--- src/rtl/bus_arbiter.sv ---
// Two-master round-robin arbiter for the shared gpiomem port, with tenure
// limit and a one-cycle turnaround between owners.
module bus_arbiter #(
    parameter int unsigned MAX_HOLD = 16,
    parameter int unsigned ADDR_W   = 9,
    parameter int unsigned DATA_W   = 8
) (
    input  logic              clk,
    input  logic              reset,
    input  logic              core0_request,
    output logic              core0_grant,
    input  logic              core0_rw,
    input  logic [ADDR_W-1:0] core0_address,
    input  logic [DATA_W-1:0] core0_data_in,
    output logic [DATA_W-1:0] core0_data_out,
    input  logic              core1_request,
    output logic              core1_grant,
    input  logic              core1_rw,
    input  logic [ADDR_W-1:0] core1_address,
    input  logic [DATA_W-1:0] core1_data_in,
    output logic [DATA_W-1:0] core1_data_out,
    output logic [ADDR_W-1:0] RAM_address,
    output logic [DATA_W-1:0] RAM_data_in,
    input  logic [DATA_W-1:0] RAM_data_out,
    output logic              rw,
    output logic [1:0]        owner,
    output logic              preempt
);

    typedef enum logic [1:0] {IDLE, OWN0, OWN1, RELEASE} state_t;

    localparam logic [7:0] HOLD_LAST = (MAX_HOLD == 0) ? 8'd0 : 8'(MAX_HOLD - 1);
    localparam logic       PREEMPT_ON = (MAX_HOLD != 0);

    state_t     state;
    logic [7:0] hold;
    logic       last_owner;   // 0 = core0, 1 = core1
    logic       pick0;
    logic       pick1;
    logic       hold_expired;

    // Ties go to whichever core did not own the bus last.
    assign pick0 = core0_request && (!core1_request || last_owner);
    assign pick1 = core1_request && (!core0_request || !last_owner);
    assign hold_expired = PREEMPT_ON && (hold == HOLD_LAST);

    always_ff @(posedge clk or negedge reset) begin
        if (!reset) begin
            state       <= IDLE;
            core0_grant <= 1'b0;
            core1_grant <= 1'b0;
            owner       <= 2'b00;
            preempt     <= 1'b0;
            hold        <= '0;
            last_owner  <= 1'b1;
        end else begin
            preempt <= 1'b0;
            case (state)
                IDLE, RELEASE: begin
                    hold <= '0;
                    if (pick0) begin
                        state       <= OWN0;
                        core0_grant <= 1'b1;
                        core1_grant <= 1'b0;
                        owner       <= 2'b01;
                        last_owner  <= 1'b0;
                    end else if (pick1) begin
                        state       <= OWN1;
                        core0_grant <= 1'b0;
                        core1_grant <= 1'b1;
                        owner       <= 2'b10;
                        last_owner  <= 1'b1;
                    end else begin
                        state       <= IDLE;
                        core0_grant <= 1'b0;
                        core1_grant <= 1'b0;
                        owner       <= 2'b00;
                    end
                end
                OWN0: begin
                    if (!core0_request || (hold_expired && core1_request)) begin
                        state       <= RELEASE;
                        core0_grant <= 1'b0;
                        owner       <= 2'b00;
                        preempt     <= core0_request;
                    end else if (hold != 8'hFF) begin
                        hold <= hold + 8'd1;
                    end
                end
                OWN1: begin
                    if (!core1_request || (hold_expired && core0_request)) begin
                        state       <= RELEASE;
                        core1_grant <= 1'b0;
                        owner       <= 2'b00;
                        preempt     <= core1_request;
                    end else if (hold != 8'hFF) begin
                        hold <= hold + 8'd1;
                    end
                end
                default: begin
                    state       <= IDLE;
                    core0_grant <= 1'b0;
                    core1_grant <= 1'b0;
                    owner       <= 2'b00;
                end
            endcase
        end
    end

    always_comb begin
        RAM_address = '0;
        RAM_data_in = '0;
        rw          = 1'b0;
        case (state)
            OWN0: begin
                RAM_address = core0_address;
                RAM_data_in = core0_data_in;
                rw          = core0_rw;
            end
            OWN1: begin
                RAM_address = core1_address;
                RAM_data_in = core1_data_in;
                rw          = core1_rw;
            end
            default: ;
        endcase
    end

    assign core0_data_out = (owner == 2'b01) ? RAM_data_out : '0;
    assign core1_data_out = (owner == 2'b10) ? RAM_data_out : '0;

endmodule
--- config.mk ---
export PLATFORM = ihp-sg13g2
export DESIGN_NAME = bus_arbiter
export DESIGN_NICKNAME = d
export VERILOG_FILES = /design/src/rtl/bus_arbiter.sv
export SDC_FILE = /design/constraint.sdc
export NUM_CORES = 1
export LEC_CHECK = 0
export ABC_AREA = 0
export BUFFER_PORTS_ARGS = -buffer_cell sg13g2_buf_4
export CORE_MARGIN = 25
export CORE_UTILIZATION = 34
export CTS_CLUSTER_SIZE = 5
export DETAILED_ROUTE_END_ITERATION = 8
export GPL_TIMING_DRIVEN = 0
export PLACE_DENSITY = 0.69
export SYNTH_ARGS = -nofsm -noshare
export SYNTH_HDL_FRONTEND = slang
export SYNTH_SLANG_ARGS = --single-unit
--- constraint.sdc ---
create_clock -name clk -period 2.3 [get_ports clk]
set_input_delay 0.115 -clock clk [delete_from_list [all_inputs] [get_ports clk]]
set_output_delay 0.115 -clock clk [all_outputs]
set_load 0.03 [all_outputs]
== Word-level counts from Yosys, hierarchy flattened ==
Cells that the tools add are included.

* Add/sub/neg operators: 1
* Equal/unequal tests: 11
* Muxes and demuxes: 29
* Reduce and logical (&&, ||, !) cells: 21

{| class="wikitable"
|+ Operators with widths
! cell !! count
|-
| two-way mux 8 bit || 5
|-
| case mux 8 bit (3 select lines) || 1
|-
| case mux 9 bit (2 select lines) || 1
|-
| case mux 8 bit (2 select lines) || 1
|-
| two-way mux 2 bit || 6
|-
| case mux 2 bit (3 select lines) || 2
|-
| AND reduction 2 bit || 5
|-
| two-way mux 1 bit || 9
|-
| adder 8 x 1 -> 8 bit, second input constant || 1
|-
| equality test 8 x 4 -> 1 bit, second input constant || 1
|-
| inequality test 2 bit, second input constant || 4
|-
| inequality test 8 bit, second input constant || 1
|-
| case mux 1 bit (2 select lines) || 4
|-
| equality test 2 bit, second input constant || 3
|-
| nonzero test 2 bit || 3
|-
| equality test 2 x 1 -> 1 bit, second input constant || 2
|-
| logical AND 1 bit || 4
|-
| logical OR 1 bit || 4
|-
| logical NOT 1 bit || 3
|-
| logical NOT 2 bit || 1
|-
| OR reduction 2 bit || 1
|}

* Bits in registers: 16
* Output and inout bits: 39

== Logic depth before layout (Yosys ltp) ==
Gate-level depths: netlist of the first run.

* Word-level depth: 6
* Gate-level depth with buffers: 6

== Least setup slack after synthesis of the first run ==
OpenSTA, ideal clock, no wires.

* Path kind: reg2reg
* Start: register hold[5]
* End: register hold[2]
* Arrival time: 0.865 ns
* Data required time: 2.175 ns
* Path slack: 1.310 ns
* Stages on the path, launching flop included: 6
* Path buffers: 0
* Period minus slack after synthesis: 0.990 ns
* Path through: dfrbpq_1 > nor4_2 > nand2_2 > o21ai_1 > or3_1 > a21oi_2

* Longest elaborated chain between the ends: 5

{| class="wikitable"
|+ RTL lines
! item !! RTL line !! source
|-
| start: declaration || 36 || <nowiki>logic [7:0] hold;</nowiki>
|-
| start signal: assignment || 87 || <nowiki>hold <= hold + 8'd1;</nowiki>
|-
| start signal: assignment || 97 || <nowiki>hold <= hold + 8'd1;</nowiki>
|-
| equality test 8 x 4 -> 1 bit || 45 || <nowiki>assign hold_expired = PREEMPT_ON && (hold == HOLD_LAST);</nowiki>
|-
| logical AND 1 bit, on equally long branches || 91, 81 ||
|-
| logical OR 1 bit, on equally long branches || 91, 81 ||
|-
| inequality test 2 bit (no line) || - ||
|-
| AND reduction 2 bit (no line) || - ||
|}

Parallel ways exist; a longest one is shown, timed or not. The select of a mux whose other input is x is not followed.
A chain may end at the register's enable or synchronous reset.

== Final worst setup path of the first run ==
* Start: register state[0]
* End: output port RAM_data_in[4]

* Longest elaborated chain between the ends: 2

{| class="wikitable"
|+ RTL lines
! item !! RTL line !! source
|-
| start: declaration || 35 || <nowiki>state_t state;</nowiki>
|-
| start signal: assignment || 49 || <nowiki>state <= IDLE;</nowiki>
|-
| start signal: assignment || 62 || <nowiki>state <= OWN0;</nowiki>
|-
| start signal: assignment || 68 || <nowiki>state <= OWN1;</nowiki>
|-
| equality test 2 bit or equality test 2 x 1 -> 1 bit (tied branches) || 114 || <nowiki>case (state)</nowiki>
|-
| case mux 8 bit (2 select lines) * || 114 ||
|-
| end: declaration || 23 || <nowiki>output logic [DATA_W-1:0] RAM_data_in,</nowiki>
|}

Mark *: on every way between the ends. The rest lies on a longest branch, timed or not.

==> results.md, run 1 <==
* Total grt overflow at 0
* Largest net degree at the start of global routing at 9
* Peak supply drop at 2.71 mV
* Pwr per Cell Area at 480 nW/µm²
* Setup violators final at 0
* Fillers at 350
* Nets at 321
* Die extent in x at 131 µm
* Post-synth top area share at 35.5%
* Max-cap violations at 0
* Initial core utilization at 36.5%
* Row count at 20
* CTS tree: done
* Clock Power Share at 8.2%
* Crit end category: output pin
* Global routing usage on Metal4 at 0%
* Crit Path Max Fanout at 8
* Final wirelength at 7420 µm
* N_taps at 0
* P&R area growth vs syn at 63.0%
* Cell Chain, Critical Path: buf_2 -> buf_1 -> nor2b_1 -> buf_1 -> buf_1 -> a22oi_1 -> inv_1 -> buf_4
* Routing usage on Metal2 at 13.6%
* R2R Path Start: state[0]
* Syn avg cell area at 13.0 µm²
* Die area at 17100 µm²
* Min Tclk post-route at 1500 ps
* Diodes inserted at 0
* Max stage delay cell, worst path: dfrbpq_1
* Iteration count of the initial detailed-routing pass at 4
* Depth of the worst register-to-register path at 8
* Hpwl dp at 6430 µm
* Syn Inst Count at 170
* Crit Reg-Reg Endpoint: last_owner
* Top cells by count, synth: inv_1 (26), a22oi_1 (22), and2_1 (18)
* Status: complete, no violations
* Post-route ant nets at 0
* Fin Hold WS at 112 ps
* Cell Int Power at 0.00103 W
* First-pass GRT wire length at 11300 µm
* Layout cell share with drive strength beyond 1 at 37.3%
* Post-route clock period utilization at 65.2%
* Worst Path Required at 2180 ps
* Fin util at 59.5%
* Synth area leader: dfrbpq_1
* Hold Fails Final Rpt at 0
* Post-synthesis register bit count at 16
* Synth cell types at 29
* Resized cells post-CTS at 0
* Logic gate share of total power at 61.1%
* Residual DRC at 0
* Synthesized Nets at 218
* Placed cells at 266
* Largest cells by area after synthesis: dfrbpq_1 (35%), a22oi_1 (11%), and2_1 (7.4%), inv_1 (6.4%), o21ai_1 (4.9%)
* Cell mode on critical path: buf_1
* H-Tree Level Count at 2
* Number of global-route vias before repair at 1572
* Seq/Total Area, Yosys at 35.5%
* Antenna violations before repair at 0
* Hold Crit Class: input pin to async pin
* Critical Path Source: state[0]
* Max Fclk at 667 MHz
* RSZ-0062 raised after global routing: false
* CP peak stage delay at 200 ps
* Sequential Power Share at 30.7%
* Grt Metal3 use at 10.5%
* Final WS setup at 800 ps
* Initial DRC count at 55
* Num CTS Buffers at 5
* RD Place Congestion at 0.578
* CTS max path bufs at 2
* Max-fanout violation count at 0
* Post-CTS Setup Bufs at 0
* Sw power at 0.000705 W
* Sw Share at 40.7%
* Xor and xnor area share after synthesis at 1.31%
* Mapped cell area at 2210 µm²
* Clock sinks at 16
* Clock root buffer master: buf_4
* Clk Latency, worst-skew pair at 180 ps
* CTS clk-pin slew, worst paths at 40 ps
* Cell leakage power at 182 nW
* Post-synthesis mux area share at 0%
* Compound-gate portion of the synthesized area at 24.6%
* Place WS at 1020 ps
* Simple-gate area share of the yosys netlist at 27.0%
* IO Pins at 87
* Top FF cell, synth: dfrbpq_1
* Slew HR at 88.7%
* WL/cell at 27.4 µm
* Clk_skew at 4.99 ps
* Setup slack, reg-to-reg at 980 ps
* Final Max Slew Viols at 0
* IO Port Bufs at 86
* Ys Warns at 1
* Post-CTS Hold Buffers at 0
* All-Layer GR Usage at 5.95%
* Slew @ Worst Pin at 283 ps
* CP startpoint kind: flop
* Vias at 1551
* Core area at 6060 µm²
* Main combinational cell family by area after synthesis: simple AND/OR/NAND/NOR gates
* DR vias/cell at 5.72
* Count leader, synth: inv_1
* Setup_tns at 0 ps
* Global route hottest layer: Metal2
* Die height at 131 µm
* Critical path class: flop to output pin
* Worst EP arrival at 1380 ps
* Post-route insts no fill at 271
power groups by stage:
stage          clock [W]  combinational (W)  sequential, W
6_report        0.000142            0.00106       0.000531
5_1_grt         0.000158            0.00114       0.000539
4_1_cts         0.000146            0.00107       0.000530
3_5_place_dp           0            0.00106       0.000533
3_3_place_gp           0            0.00102       0.000535
2_1_floorplan          0           0.000588       0.000544
registers in the layout, summed over array words and instances, names as in the netlist:
name	count
hold	8
owner	2
state	2
core0_grant	1
core1_grant	1
last_owner	1
preempt	1
cell type report:
| class | count | area [µm²] | area share (%) |
|---|---|---|---|
| multi-input combinational | 118 | 1170 | 32.5 |
| clock buffer | 5 | 72.6 | 2.01 |
| sequential | 16 | 784 | 21.7 |
| inverter | 27 | 149 | 4.13 |
| timing repair buffer | 96 | 1320 | 36.6 |
| buffer | 9 | 109 | 3.02 |
cell families after synthesis:
family          count (synthesis)
compound gates                 52
xor+xnor                        2
buf+inv                        36
flops                          16
simple gates                   64
critical path: cells and delay by family, from the launching register on:
family	cells	cell delay (ps)
AND/OR/NAND/NOR	1	180
AO/OA/AOI/OAI	1	90
flip-flops	1	200
buffers and inverters	6	740
cell usage in the layout (no fill, tap or decap), types with 6 or more instances in the layout:
master    netlist  final
and2_1         18     18
dfrbpq_1       16     16
nor2_1          9      9
nand3_1         8      8
o21ai_1        12     12
buf_4           1     92
buf_1           4     14
a22oi_1        22     22
a21oi_1        11     11
nor2b_1         6      6
inv_1          26     26
nand2_1         7      7
per-stage QoR:
step	cell area [µm²]	total power, W
6_report	3610	0.00173
5_1_grt	3610	0.00184
4_1_cts	3610	0.00174
3_5_place_dp	3530	0.00159
3_3_place_gp	3460	0.00156
2_1_floorplan	2210	0.00113
per-layer routing:
| layer | vias to the layer above | wire length [µm] |
|---|---|---|
| Metal5 | - | 0 |
| Metal1 | 799 | - |
| Metal3 | 20 | 3680 |
| Metal4 | 0 | 68 |
| Metal2 | 732 | 3680 |
worst max-delay path by stage:
stage | to | cells past startpoint | slack [ps]
2_1_floorplan | hold[2] | 5 | 1310
3_3_place_gp | hold[2] | 5 | 1160
3_5_place_dp | last_owner | 8 | 1020
4_1_cts | RAM_data_in[4] | 8 | 810
5_1_grt | RAM_data_in[2] | 8 | 650
6_report | RAM_data_in[4] | 8 | 800
Note: power is estimated with default switching activity, not from simulation.
==> inputs of run 2 (changes only) <==
==> constraint.sdc (replaced) <==
create_clock -name clk -period 1.4 [get_ports clk]
set_input_delay 0.07 -clock clk [delete_from_list [all_inputs] [get_ports clk]]
set_output_delay 0.07 -clock clk [all_outputs]
set_load 0.03 [all_outputs]
==> results.md, run 2 (synthesis results as in run 1) <==
* Status: complete, no violations
* N_taps at 0 (unchanged)
* Most frequent cells in the layout: buf_4 (95), inv_1 (26), a22oi_1 (22)
* First-pass GRT wire length at 11400 µm (+0.38%)
* Largest net degree at the start of global routing at 9 (unchanged)
* Max-cap violations at 0 (unchanged)
* Pwr per Cell Area at 795 nW/µm² (+66%)
* Cell mode on critical path: buf_4
* Total grt overflow at 0 (unchanged)
* CTS tree: done
* RD Place Congestion at 0.578 (unchanged)
* Max reg flops at 8 (unchanged)
* Worst EP arrival at 1240 ps (-140 ps)
* Final WS setup at 85.1 ps (-715 ps)
* DR vias/cell at 5.71 (-0.19%)
* CP startpoint kind: flop
* WL/cell at 27.6 µm (+0.77%)
* Hold Fails Final Rpt at 0 (unchanged)
* Final wirelength at 7480 µm (+0.77%)
* Clock sinks at 16 (unchanged)
* Number of global-route vias before repair at 1579 (+0.45%)
* Setup violators final at 0 (unchanged)
* Overall Power at 0.00289 W (+67%)
* Nets at 321 (unchanged)
* CP peak stage delay at 210 ps (about the same)
* Post-CTS Hold Buffers at 0 (unchanged)
* Clk_skew at 3.88 ps (-1.12 ps)
* Setup slack, reg-to-reg at 130 ps (-850 ps)
* Worst Path Required at 1330 ps (-850 ps)
* CTS clk-pin slew, worst paths at 40 ps (about the same)
* CTS max path bufs at 2 (unchanged)
* Max stage delay cell, worst path: dfrbpq_1
* Leading registers by flop count: hold x8, owner x2, state x2
* IO Pins at 87 (unchanged)
* Vias at 1548 (-0.19%)
* Hpwl dp at 6430 µm (unchanged)
* Slew @ Worst Pin at 283 ps (unchanged)
* Metal4 WL at 169 µm (+150%)
* IO Port Bufs at 86 (unchanged)
* Max-fanout violation count at 0 (unchanged)
* Max Fclk at 761 MHz
* Clock root buffer master: buf_4
* Seq. cell area at 784 µm² (unchanged)
* Num CTS Buffers at 5 (unchanged)
* Crit end category: output pin
* Wire length on Metal3 at 3640 µm (-1.0%)
* R2R Path Start: state[1]
* Commonest non-fill, non-tap cell in the layout: buf_4
* Initial DRC count at 43 (-22%)
* Placed inst area at 3530 µm² (unchanged)
* Hold Crit Class: input pin to async pin
* Diodes inserted at 0 (unchanged)
* Post-route ant nets at 0 (unchanged)
* Cell leakage power at 181 nW (-0.50%)
* Place WS at 119 ps (-900 ps)
* Critical path class: flop to output pin
* Iteration count of the initial detailed-routing pass at 4 (unchanged)
* Crit Reg-Reg Endpoint: last_owner
* Residual DRC at 0 (unchanged)
* Peak supply drop at 9.40 mV (+250%)
* Layout cell share with drive strength beyond 1 at 39.9% (+2.6 points)
* Clk Latency, worst-skew pair at 180 ps (about the same)
* Post-route clock period utilization at 93.9%
* P&R area growth vs syn at 64.4%
* Design Area, Final at 3640 µm² (+0.86%)
* Area occupied by multi-input gates at 1170 µm² (+0.31%)
* Fillers at 347 (-0.86%)
* Final Max Slew Viols at 0 (unchanged)
* Die extent in x at 131 µm (unchanged)
* Cell Chain, Critical Path: nor2b_1 -> buf_8 -> buf_2 -> buf_1 -> buf_4 -> a22oi_1 -> inv_1 -> buf_4
* Metal2 Wirelength at 3670 µm (-0.16%)
* Crit Path Max Fanout at 8 (unchanged)
* All-Layer GR Usage at 5.97% (+0.017 points)
* Slew HR at 88.7% (unchanged)
* Die height at 131 µm (unchanged)
* Core area at 6060 µm² (unchanged)
* Row count at 20 (unchanged)
* Most flop-heavy register: hold
* Antenna violations before repair at 0 (unchanged)
* Die area at 17100 µm² (unchanged)
* Depth of the worst register-to-register path at 8 (unchanged)
* Initial core utilization at 36.5% (unchanged)
* H-Tree Level Count at 2 (unchanged)
* Min Tclk post-route at 1310 ps
==> run 2: cell count changes in the layout (fill, tap and decap cells not counted) <==
cell and change:
buf_1 -6, buf_2 +3, nor2b_1 -1, buf_4 +3
nor2b_2 +1
==> run 2: worst max-delay path by stage <==
stage | startpoint | end | slack (ps) | depth (start not counted)
CTS | state[0] | RAM_data_in[4] | 20 | 8
global placement | hold[5] | hold[2] | 260 | 5
finish | state[0] | RAM_data_in[4] | 90 | 8
global route | state[0] | RAM_data_in[2] | -5 | 8
floorplan | hold[5] | hold[2] | 410 | 5
detailed placement | state[0] | last_owner | 120 | 8
==> run 2: report_power, final <==
part | switching [W] | internal [W]
registers | 0.0000883 | 0.000785
logic | 0.000973 | 0.000812
clock network | 0.000103 | 0.000131
==> run 2: area by class of cell <==
class,count,area share (%)
Inverter,27,4.09
Buffer,9,2.99
Clock buffer,5,2.00
Timing Repair Buffer,96,37.1
Multi-Input combinational cell,118,32.3
Sequential cell,16,21.6
==> run 2: timing repair <==
action / 4_1_cts / 5_1_grt
setup buffers: 0 / 0
hold endpoints to repair: 0 / 0
resized for setup: 3 / 7
pin swaps: 0 / 0
setup endpoints to repair: 15 / 15
==> run 2: routing by layer <==
metal	vias up	global-route usage, %	share of wire, %
Metal5	-	0	0
Metal4	0	0	2.3
Metal3	31	10.5	49
Metal2	719	13.7	49
Metal1	798	-	-
==> run 2: through the flow <==
stage | util, % | hold WS, ps | cells | TNS, ps
floorplan | - | 167 | 170 | 0
global placement | 57.1 | 269 | 256 | 0
detailed placement | 58.3 | 251 | 266 | 0
CTS | 59.6 | 59.8 | 271 | 0
global route | 60.0 | 50.4 | 271 | -5.42
finish | 60.0 | 65.4 | 271 | 0
==> run 2: worst max-delay path: cells and delay by family (launching register included) <==
family,cells,cell delay (ps)
AO/OA/AOI/OAI,1,70
buffers and inverters,6,620
flip-flops,1,210
AND/OR/NAND/NOR,1,150
==> inputs of run 3 (changes only) <==
--- a/config.mk
+++ b/config.mk
@@ -13,6 +13,7 @@
 export DETAILED_ROUTE_END_ITERATION = 8
 export GPL_TIMING_DRIVEN = 0
 export PLACE_DENSITY = 0.69
+export SETUP_SLACK_MARGIN = 0.2
 export SYNTH_ARGS = -nofsm -noshare
 export SYNTH_HDL_FRONTEND = slang
 export SYNTH_SLANG_ARGS = --single-unit
==> results.md, run 3 (synthesis results as in run 1) <==
* Most flop-heavy register: hold
* Row count at 20 (unchanged)
* Fillers at 332 (-4.3%)
* Cell mode on critical path: buf_8
* Post-route ant nets at 0 (unchanged)
* IO Port Bufs at 86 (unchanged)
* Total grt overflow at 0 (unchanged)
* Max Fclk at 860 MHz (+13%)
* CTS tree: done
* CP peak stage delay at 230 ps (+20 ps)
* Cell leakage power at 175 nW (-3.2%)
* Clk_skew at 4.12 ps (+0.243 ps)
* Hold Crit Class: input pin to async pin
* RD Place Congestion at 0.578 (unchanged)
* Worst Path Required at 1460 ps (+130 ps)
* Clk Latency, worst-skew pair at 180 ps (about the same)
* CTS max path bufs at 2 (unchanged)
* Worst EP arrival at 1220 ps (-20 ps)
* Crit end category: flop
* Diodes inserted at 0 (unchanged)
* Seq. cell area at 787 µm² (+0.46%)
* Hpwl dp at 6430 µm (unchanged)
* CP startpoint kind: flop
* WL/cell at 28.1 µm (+1.7%)
* Max-cap violations at 0 (unchanged)
* Hold Fails Final Rpt at 0 (unchanged)
* Peak supply drop at 4.59 mV (-51%)
* Initial DRC count at 100 (+130%)
* H-Tree Level Count at 2 (unchanged)
* Min Tclk post-route at 1160 ps (-152 ps)
* Core area at 6060 µm² (unchanged)
* Setup_tns at 0 ps (unchanged)
* DR vias/cell at 5.71 (about the same)
* Max reg flops at 8 (unchanged)
* Commonest non-fill, non-tap cell in the layout: buf_4
* Crit Path Max Fanout at 8 (unchanged)
* First-pass GRT wire length at 11400 µm (+0.57%)
* Residual DRC at 0 (unchanged)
* Pwr per Cell Area at 824 nW/µm² (+3.6%)
* Slew HR at 88.8% (about the same)
* Post-route clock period utilization at 83.1% (-11 points)
* Iteration count of the initial detailed-routing pass at 4 (unchanged)
* Number of global-route vias before repair at 1590 (+0.70%)
* CTS clk-pin slew, worst paths at 40 ps (about the same)
* Placed inst area at 3530 µm² (unchanged)
* IO Pins at 87 (unchanged)
* Fin util at 63.0% (+3.0 points)
* Initial core utilization at 36.5% (unchanged)
* Largest net degree at the start of global routing at 9 (unchanged)
* Critical path buffers and inverters at 2 (-4)
* CP delay by family, top: compound AO/OA/AOI/OAI gates
* Slew @ Worst Pin at 282 ps (-1.67 ps)
* Overall Power at 0.00315 W (+8.8%)
* Die area at 17100 µm² (unchanged)
* Setup violators final at 0 (unchanged)
* Nets at 326 (+1.6%)
* Leading registers by flop count: hold x8, owner x2, state x2
* Post-CTS Hold Buffers at 0 (unchanged)
* Final Max Slew Viols at 0 (unchanged)
* Clock root buffer master: buf_4
* P&R area growth vs syn at 72.6%
* Design Area, Final at 3820 µm² (+5.0%)
* Final wirelength at 7740 µm (+3.5%)
* N_taps at 0 (unchanged)
* Cell Chain, Critical Path: nor2b_2 -> buf_8 -> buf_8 -> a21o_1 -> a221oi_1 -> nand3b_1 -> a21oi_1
* Clock sinks at 16 (unchanged)
* Max stage delay cell, worst path: a221oi_1
* Die height at 131 µm (unchanged)
* Num CTS Buffers at 5 (unchanged)
* Status: complete, no violations
* Vias at 1576 (+1.8%)
* Area occupied by multi-input gates at 1180 µm² (+0.62%)
* Most frequent cells in the layout: buf_4 (91), inv_1 (26), a22oi_1 (22)
* RSZ-0062 raised after global routing: false
* All-Layer GR Usage at 6.00% (+0.035 points)
* Max-fanout violation count at 0 (unchanged)
* Antenna violations before repair at 0 (unchanged)
* Critical path class: flop to flop
* Layout cell share with drive strength beyond 1 at 42.8% (+2.9 points)
* Die extent in x at 131 µm (unchanged)
## run 3: cell count changes in the layout (fill, tap and decap cells not counted), sizes merged
cell	previous run	this run
buf	110	115
## run 3: path summary, 6_finish.rpt
check / slack [ps] / to / startpoint / depth (start not counted)
max reg2reg: 240 / hold[1] / state[0] / 7
max in group asynchronous: 760 / hold[1] / reset / 3
min reg2reg: 330 / hold[4] / hold[4] / 2
min: 60 / hold[3] / reset / 1
min in group clk: 90 / owner[0] / core0_request / 3
max: 240 / hold[1] / state[0] / 7
## run 3: cell type report
cell class,count,share of cell area (%)
repair buffers,101,38.5
flip-flops and latches,16,20.6
clock buffers,5,1.90
multi-input cells,118,30.9
inverters,27,3.90
plain buffers,9,4.18
## run 3: per-layer routing
| metal | global-route usage [%] | up-vias | wire (µm) |
|---|---|---|---|
| Metal1 | - | 811 | - |
| Metal2 | 13.9 | 733 | 3880 |
| Metal3 | 10.5 | 32 | 3680 |
| Metal4 | 0 | 0 | 177 |
| Metal5 | 0 | - | 0 |
## run 3: worst reg2reg max path: stages (launching register included)
cell and delay [ps]:
dfrbpq_2 210, nor2b_2 100, buf_8 80, buf_8 80, a21o_1 130, a221oi_1 230, nand3b_1 130, a21oi_1 90
## run 3: timing repair
item                                    CTS  global route
setup buffers                             1             4
endpoints found under the setup margin   29            28
pin swaps                                 0             1
gates cloned                              0             0
gates resized for setup                  18            14
## run 3: stage by stage
step	hold slack [ps]	worst slack [ps]	cells
3_3_place_gp	269	261	256
5_1_grt	50.4	196	276
4_1_cts	59.8	197	272
2_1_floorplan	167	410	170
6_report	64.0	237	276
3_5_place_dp	251	119	266
## run 3: power by group
| group | switching [W] | total (W) | internal [W] |
|---|---|---|---|
| logic | 0.00102 | 0.00203 | 0.00101 |
| registers | 0.0000939 | 0.000885 | 0.000791 |
| clock network | 0.000102 | 0.000233 | 0.000131 |
